==> config.mk <==
export PLATFORM = asap7
export DESIGN_NAME = vec_magnitude_seq
export DESIGN_NICKNAME = d
export VERILOG_FILES = /design/src/rtl/vec_magnitude_seq.sv
export SDC_FILE = /design/constraint.sdc
export NUM_CORES = 1
export LEC_CHECK = 0
export ABC_CLOCK_PERIOD_IN_PS = 740
export BUFFER_PORTS_ARGS = -buffer_cell BUFx3_ASAP7_75t_R
export CORE_UTILIZATION = 44
export CORNER = TC
export CTS_BUF_LIST = BUFx4_ASAP7_75t_R BUFx8_ASAP7_75t_R
export DETAILED_ROUTE_END_ITERATION = 7
export PLACE_DENSITY = 0.7
export SLEW_MARGIN = 25
export SYNTH_ARGS = -nofsm -noshare
export SYNTH_HDL_FRONTEND = slang
export SYNTH_SLANG_ARGS = --single-unit
export TNS_END_PERCENT = 10
==> constraint.sdc <==
# times in ps, capacitances in fF
create_clock -name clk -period 740 [get_ports clk]
set_input_delay 111 -clock clk [delete_from_list [all_inputs] [get_ports clk]]
set_output_delay 111 -clock clk [all_outputs]
set_load 2 [all_outputs]
==> src/rtl/vec_magnitude_seq.sv <==
// Multi-cycle vector magnitude: out_root = isqrt(a^2 + b^2), shift-add squares then restoring sqrt.
// Optional ROUND_EN macro: round-to-nearest root; out_rem is always the floor remainder.
module vec_magnitude_seq #(
    parameter int WIDTH = 8
) (
    input  logic             clk,
    input  logic             rst,
    input  logic             in_valid,
    output logic             in_ready,
    input  logic [WIDTH-1:0] in_a,
    input  logic [WIDTH-1:0] in_b,
    output logic             out_valid,
    input  logic             out_ready,
    output logic [WIDTH:0]   out_root,
    output logic [WIDTH+1:0] out_rem,
    output logic             busy
);

    localparam int SW = 2 * WIDTH + 1;
    localparam int PW = 2 * WIDTH;
    localparam int RW = WIDTH + 1;
    localparam int MW = WIDTH + 2;
    localparam int TW = WIDTH + 4;
    localparam int CW = $clog2(WIDTH + 2);

    typedef enum logic [1:0] {
        IDLE,
        SQ,
        SQRT,
        DONE
    } state_t;

    state_t state;
    state_t state_nx;

    logic [CW-1:0]    cnt;
    logic [PW-1:0]    cand_a;
    logic [PW-1:0]    cand_b;
    logic [PW-1:0]    acc_a;
    logic [PW-1:0]    acc_b;
    logic [WIDTH-1:0] mul_a;
    logic [WIDTH-1:0] mul_b;
    logic [SW:0]      rad;
    logic [RW-1:0]    root_q;
    logic [MW-1:0]    rem_q;

    logic [PW-1:0] acc_a_nx;
    logic [PW-1:0] acc_b_nx;
    logic [SW-1:0] sum_nx;
    logic          sq_last;
    logic          rt_last;
    logic [TW-1:0] rem_sh;
    logic [TW-1:0] trial;
    logic          ge;
    logic [RW-1:0] root_nx;
    logic [MW-1:0] rem_nx;
    logic [RW-1:0] root_out;

    always_comb begin
        acc_a_nx = acc_a + (mul_a[0] ? cand_a : '0);
        acc_b_nx = acc_b + (mul_b[0] ? cand_b : '0);
        sum_nx   = {1'b0, acc_a_nx} + {1'b0, acc_b_nx};
        sq_last  = (cnt == CW'(WIDTH - 1));
        rt_last  = (cnt == CW'(WIDTH));
    end

    // One restoring step: bring down two radicand bits, try (root<<2)|1.
    always_comb begin
        rem_sh  = {rem_q, rad[SW:SW-1]};
        trial   = {1'b0, root_q, 2'b01};
        ge      = (rem_sh >= trial);
        rem_nx  = ge ? MW'(rem_sh - trial) : MW'(rem_sh);
        root_nx = {root_q[RW-2:0], ge};
`ifdef ROUND_EN
        root_out = root_nx + RW'(rem_nx > MW'(root_nx));
`else
        root_out = root_nx;
`endif
    end

    always_ff @(posedge clk or posedge rst) begin
        if (rst) begin
            state <= IDLE;
        end else begin
            state <= state_nx;
        end
    end

    always_comb begin
        state_nx = state;
        case (state)
            IDLE:    if (in_valid) state_nx = SQ;
            SQ:      if (sq_last) state_nx = SQRT;
            SQRT:    if (rt_last) state_nx = DONE;
            DONE:    if (out_ready) state_nx = IDLE;
            default: state_nx = IDLE;
        endcase
    end

    always_comb begin
        in_ready  = (state == IDLE);
        out_valid = (state == DONE);
        busy      = (state == SQ) || (state == SQRT);
    end

    always_ff @(posedge clk or posedge rst) begin
        if (rst) begin
            cnt      <= '0;
            cand_a   <= '0;
            cand_b   <= '0;
            acc_a    <= '0;
            acc_b    <= '0;
            mul_a    <= '0;
            mul_b    <= '0;
            rad      <= '0;
            root_q   <= '0;
            rem_q    <= '0;
            out_root <= '0;
            out_rem  <= '0;
        end else begin
            case (state)
                IDLE: begin
                    if (in_valid) begin
                        cand_a <= {{WIDTH{1'b0}}, in_a};
                        cand_b <= {{WIDTH{1'b0}}, in_b};
                        mul_a  <= in_a;
                        mul_b  <= in_b;
                        acc_a  <= '0;
                        acc_b  <= '0;
                        cnt    <= '0;
                    end
                end
                SQ: begin
                    acc_a  <= acc_a_nx;
                    acc_b  <= acc_b_nx;
                    cand_a <= cand_a << 1;
                    cand_b <= cand_b << 1;
                    mul_a  <= mul_a >> 1;
                    mul_b  <= mul_b >> 1;
                    cnt    <= cnt + CW'(1);
                    if (sq_last) begin
                        rad    <= {1'b0, sum_nx};
                        root_q <= '0;
                        rem_q  <= '0;
                        cnt    <= '0;
                    end
                end
                SQRT: begin
                    rad    <= rad << 2;
                    root_q <= root_nx;
                    rem_q  <= rem_nx;
                    cnt    <= cnt + CW'(1);
                    if (rt_last) begin
                        out_root <= root_out;
                        out_rem  <= rem_nx;
                    end
                end
                default: ;
            endcase
        end
    end

endmodule
==> metrics, run 1 <==
vias in the first global route=9491; root buffer selected by CTS=BUFx4; Die Y=20.7 um; CTS tree=built; combined area of the multi-input logic cells=88.6 sq um; clk slew on worst S/H paths=21 ps; R2R Path End=rad[15]; GRT Resource Usage Total=8.27%; status=finished clean; Placement Setup Slack=158 ps; Compound-Gate Fraction of Synth Area=25.7%; Crit Reg-Reg Startpoint=mul_a[0]; placed inst area=162 sq um; largest family of logic cells by synthesized area=compound AO/OA/AOI/OAI gates; I/O pin count=42; Synth-to-Final Area Change=8.83%; synth warn=1; cell area after layout=168 sq um; FP Rows=69; crit path capture=rad[15]; CTS H-tree depth=4; Wirelength per Cell=2.13 um; via count=10757; first-pass GRT wire length=4.74 mm; worst relative slew slack=14.9%; final net count=1257; Die Wd=20.7 um; largest net degree at the start of global routing=143; M4 WL=229 um; Hold Vio Cnt, Final=0; die area=430 sq um; I/O Buffers=41; worst reg-to-reg path cell count=14; Post-Route WL=2.94 mm; CTS resizes=0; gpl congestion=0.548; Routed Antenna Nets=0; Worst Setup Start Kind=flop; Main synth FF type=DFFASRHQNx1; worst setup margin=149 ps; flip-flop and latch area=53.8 sq um; Setup Skew=6.63 ps; DR DRC count=0; simple-gate portion of the synthesized area=16.8%; fraction of layout cells with a size suffix above 1=30.4%; ys async rst share=100%; Post-CTS Setup Repair Bufs=0; Vias per Instance=7.78; Syn Std Cell Area=154 sq um; Final Setup Violations=0; Starting Density=44.3%; Clk Latency, worst-skew pair=82 ps; critical path class=flop to flop; 1st-pass router iterations=4; crit path launch=mul_a[0]; Max Cap Viol=0; Starting DRT DRC Count=427; Arr. time, crit path=652 ps; Syn Inst Count=1106; Hold Buf Count CTS=0; M3 wire len=1.52 mm; total gr overflow=0; detailed placement HPWL=2.04 mm; most frequent cells in the layout=DFFASRHQNx1 (142), TIEHIx1 (142), INVx1 (111); Cell variety after synth=46; maximum fanout along the worst path=13; CTS max path bufs=2; antenna diode count=0; Final min period=591 ps; actual slew at the worst max-slew pin=272 ps; Final Cycle Share=79.9%; Num CTS Buffers=17; M2 WL=1.15 mm; CP required=800 ps; number of sinks on the clock net=142; Adder-Cell Fraction of Synth Area=3.86%; Critical Path Sink Type=flop; Fmax=1690 MHz; HP Class=input port to asynchronous set/reset pin; syn_area_per_cell=0.139 sq um; max-slew violations=0; final setup TNS=0 ps; core area=348 sq um; Seq/Total Area, Yosys=34.9%; FF-to-FF setup slack=149 ps; post-synthesis xor/xnor area fraction=11.1%; filler cell count=1729; synthesized flop and latch total=142; RSZ-0062 raised after global routing=no
## cell type report
class	count	area share, %
Clock inverter	10	0.590
Multi-Input combinational cell	761	52.8
Timing Repair Buffer	54	3.33
Tie cell	142	3.70
Tap cell	138	2.40
Inverter	113	2.98
Sequential cell	142	32.1
Clock buffer	22	2.16
## cells in the mapped netlist, types with 25 or more instances
master       count  area share [%]
AND2x2          31             1.8
AND3x1          30             1.7
AO21x1          90             5.1
AO32x1          50             3.8
AOI21x1         25             1.9
AOI22x1         28             2.6
BUFx2           75             3.5
DFFASRHQNx1    142              35
INVx1          113             3.2
MAJx2           36             3.1
NAND2x1         43             2.4
NOR2x1          54             3.1
OA21x2          46             3.0
OAI22x1         30             2.8
OR2x2           41             2.3
OR3x1           26             1.5
XNOR2x2         80             8.3
## how the worst min path moves through the flow
stage                       to
floorplan           cand_b[15]
global placement      mul_a[5]
detailed placement  cand_b[15]
CTS                   mul_a[7]
global route          mul_a[3]
finish                mul_a[3]
## routing by layer
layer	up-vias	part of all wire [%]	GRT usage, %
M7	-	0	0
M6	0	0	0
M5	0	1.4	1.46
M4	41	7.8	1.82
M3	561	52	17.1
M2	6179	39	19.8
M1	3976	-	-
## flip-flops by register name, indices dropped and copies added, names as in the netlist
name	flops
rem_q	10
root_q	9
acc_b	16
rad	18
mul_b	8
cand_a	16
out_rem	10
cnt	4
cand_b	16
mul_a	8
acc_a	16
state	2
out_root	9
## through the flow
step,hold WS [ps],instances,util [%]
global placement,56.5,1346,46.6
finish,44.3,1382,48.2
floorplan,54.9,1247,-
detailed placement,57.0,1346,46.6
CTS,47.9,1378,47.9
global route,41.4,1382,48.2
## worst max-delay path, stage by stage (launching register included)
cell	delay [ps]
DFFASRHQNx1	98
OR3x1	51
FAx1	33
INVx1	25
AO21x1	25
AO221x1	50
AO21x1	45
NAND3x1	29
AO22x1	29
AND5x1	42
OA221x2	28
AO31x2	27
AND4x1	37
OA21x2	26
OA31x2	26
## kinds of logic after synthesis
logic type      Yosys count
compound gates          335
simple gates            278
buf+inv                 202
flops                   142
xor+xnor                106
fa+ha+maj                42
other cells               1
Power of run 1 is left out: the tool's default activity adds up to more than one toggle a clock period on the data nets, which glitch-free logic cannot reach.
==> inputs of run 2 (changes only) <==
--- a/config.mk
+++ b/config.mk
@@ -5,13 +5,13 @@
 export SDC_FILE = /design/constraint.sdc
 export NUM_CORES = 1
 export LEC_CHECK = 0
-export ABC_CLOCK_PERIOD_IN_PS = 740
+export ABC_CLOCK_PERIOD_IN_PS = 540
 export BUFFER_PORTS_ARGS = -buffer_cell BUFx3_ASAP7_75t_R
 export CORE_UTILIZATION = 44
 export CORNER = TC
 export CTS_BUF_LIST = BUFx4_ASAP7_75t_R BUFx8_ASAP7_75t_R
 export DETAILED_ROUTE_END_ITERATION = 7
-export PLACE_DENSITY = 0.7
+export PLACE_DENSITY = 0.72
 export SLEW_MARGIN = 25
 export SYNTH_ARGS = -nofsm -noshare
 export SYNTH_HDL_FRONTEND = slang
==> constraint.sdc (replaced) <==
# times in ps, capacitances in fF
create_clock -name clk -period 540 [get_ports clk]
set_input_delay 81 -clock clk [delete_from_list [all_inputs] [get_ports clk]]
set_output_delay 81 -clock clk [all_outputs]
set_load 2 [all_outputs]
==> metrics, run 2 (synthesis gave the netlist of run 1 again) <==
most frequent cells in the layout=DFFASRHQNx1 (142), TIEHIx1 (142), BUFx3 (113); final net count=1322; Post-Route WL=3.06 mm; worst relative slew slack=28.1%; max FFs per register=18; Crit path top cell by count=OA21x2; core area=348 sq um; clk slew on worst S/H paths=20 ps; Routed Antenna Nets=0; CTS max path bufs=2; vias in the first global route=9917; final setup TNS=-8.16 ps; Fmax=1840 MHz; filler cell count=1711; FP Rows=69; status=finished with violations; RSZ-0062 raised after global routing=yes; 1st-pass router iterations=4; via count=11026; detailed placement HPWL=2.17 mm; crit-path leading delay family=compound AO/OA/AOI/OAI gates; grt peak-use layer=M2; routing usage on M3=18.1%; DR DRC count=0; die area=430 sq um; Post-Layout Cell Count=1447; failing checks=setup timing; number of sinks on the clock net=142; Placement Setup Slack=-10.3 ps; WP buf/inv=2; CTS H-tree depth=4; Die Wd=20.7 um; gpl congestion=0.574; Final min period=544 ps; worst setup margin=-4.38 ps; Setup Skew=6.35 ps; Worst Setup Start Kind=flop; first-pass GRT wire length=4.92 mm; CP Cell Sequence=OR3x1 > FAx1 > INVx1 > AO21x1 > AO221x2 > AO32x2 > BUFx3 > AOI21x1 > OA21x2 > NOR2x2 > XOR2x2 > AO31x2 > AND4x1 > OA21x2 > OA31x2; Hold Vio Cnt, Final=0; critical path class=flop to flop; root buffer selected by CTS=BUFx4; largest net degree at the start of global routing=90; DP Cell Count=1408; max incr delay on CP=73 ps; CTS tree=built; M4 track demand over resource=2.03%; maximum fanout along the worst path=7; Hold Slack=6.69 ps; Starting DRT DRC Count=377; antenna diode count=0; Final Setup Violations=2; Clk Latency, worst-skew pair=83 ps; Wirelength per Cell=2.11 um; I/O pin count=42; Arr. time, crit path=607 ps; max-slew violations=0; Starting Density=44.3%; Num CTS Buffers=17; Vias per Instance=7.62; I/O Buffers=41; Critical Path Sink Type=flop; Max Cap Viol=0; HP Class=input port to asynchronous set/reset pin; fraction of layout cells with a size suffix above 1=34.4%; actual slew at the worst max-slew pin=230 ps; CP max-delay cell=DFFASRHQNx1; CP required=602 ps; Synth-to-Final Area Change=13.5%; M2 usage=20.4%; GRT Resource Usage Total=8.64%; Final Cycle Share=101%; total gr overflow=0; Most flops, register=rad; Die Y=20.7 um
-- run 2: cell count changes in the layout (fill, tap and decap cells not counted), moves of 3 or more --
cell,delta
BUFx3,+64
BUFx8,-3
CKINVDCx5p33,+4
INVx4,-3
INVx8,+3
-- run 2: worst paths after layout --
check,startpoint,to,slack [ps],cells after the start
max in group asynchronous,rst,cand_a[13],425,4
max reg2reg,mul_b[0],rad[15],-4,15
min in group clk,in_a[0],cand_a[0],20,2
min,rst,cand_a[0],7,2
min reg2reg,mul_b[3],mul_b[3],56,1
max,mul_b[0],rad[15],-4,15
-- run 2: per-layer routing --
| layer | wire length [um] | up-vias |
|---|---|---|
| M1 | - | 4109 |
| M2 | 1170 | 6297 |
| M3 | 1570 | 582 |
| M4 | 272 | 38 |
| M5 | 36 | 0 |
| M6 | 0 | 0 |
| M7 | 0 | - |
-- run 2: repair_timing --
action	4_1_cts	5_1_grt
setup buffers	2	3
hold buffers	0	0
pin swaps	5	19
setup endpoints to repair	8	8
gates resized for setup	6	2
-- run 2: area by class of cell --
cell class	count	area [sq um]	area share [%]
clock inverter	15	2.95	1.68
clock buffer	17	2.90	1.66
multi-input combinational	761	89.0	50.8
tie	142	6.21	3.55
sequential	142	53.8	30.7
timing repair buffer	119	11.2	6.38
tap	138	4.02	2.30
inverter	113	5.00	2.86
-- run 2: per-stage QoR --
| step | instance area [sq um] | utilization [%] |
|---|---|---|
| finish | 175 | 50.3 |
| global route | 175 | 50.3 |
| CTS | 174 | 50.0 |
| detailed placement | 168 | 48.2 |
| global placement | 168 | 48.2 |
| floorplan | 161 | - |
-- run 2: worst reg2reg max path, stage by stage (launching register included) --
cell and delay (ps):
DFFASRHQNx1 73, OR3x1 44, FAx1 32, INVx1 24
AO21x1 27, AO221x2 37, AO32x2 51, BUFx3 27
AOI21x1 14, OA21x2 30, NOR2x2 16, XOR2x2 41
AO31x2 26, AND4x1 34, OA21x2 24, OA31x2 25
Power of run 2 is left out for the same reason.
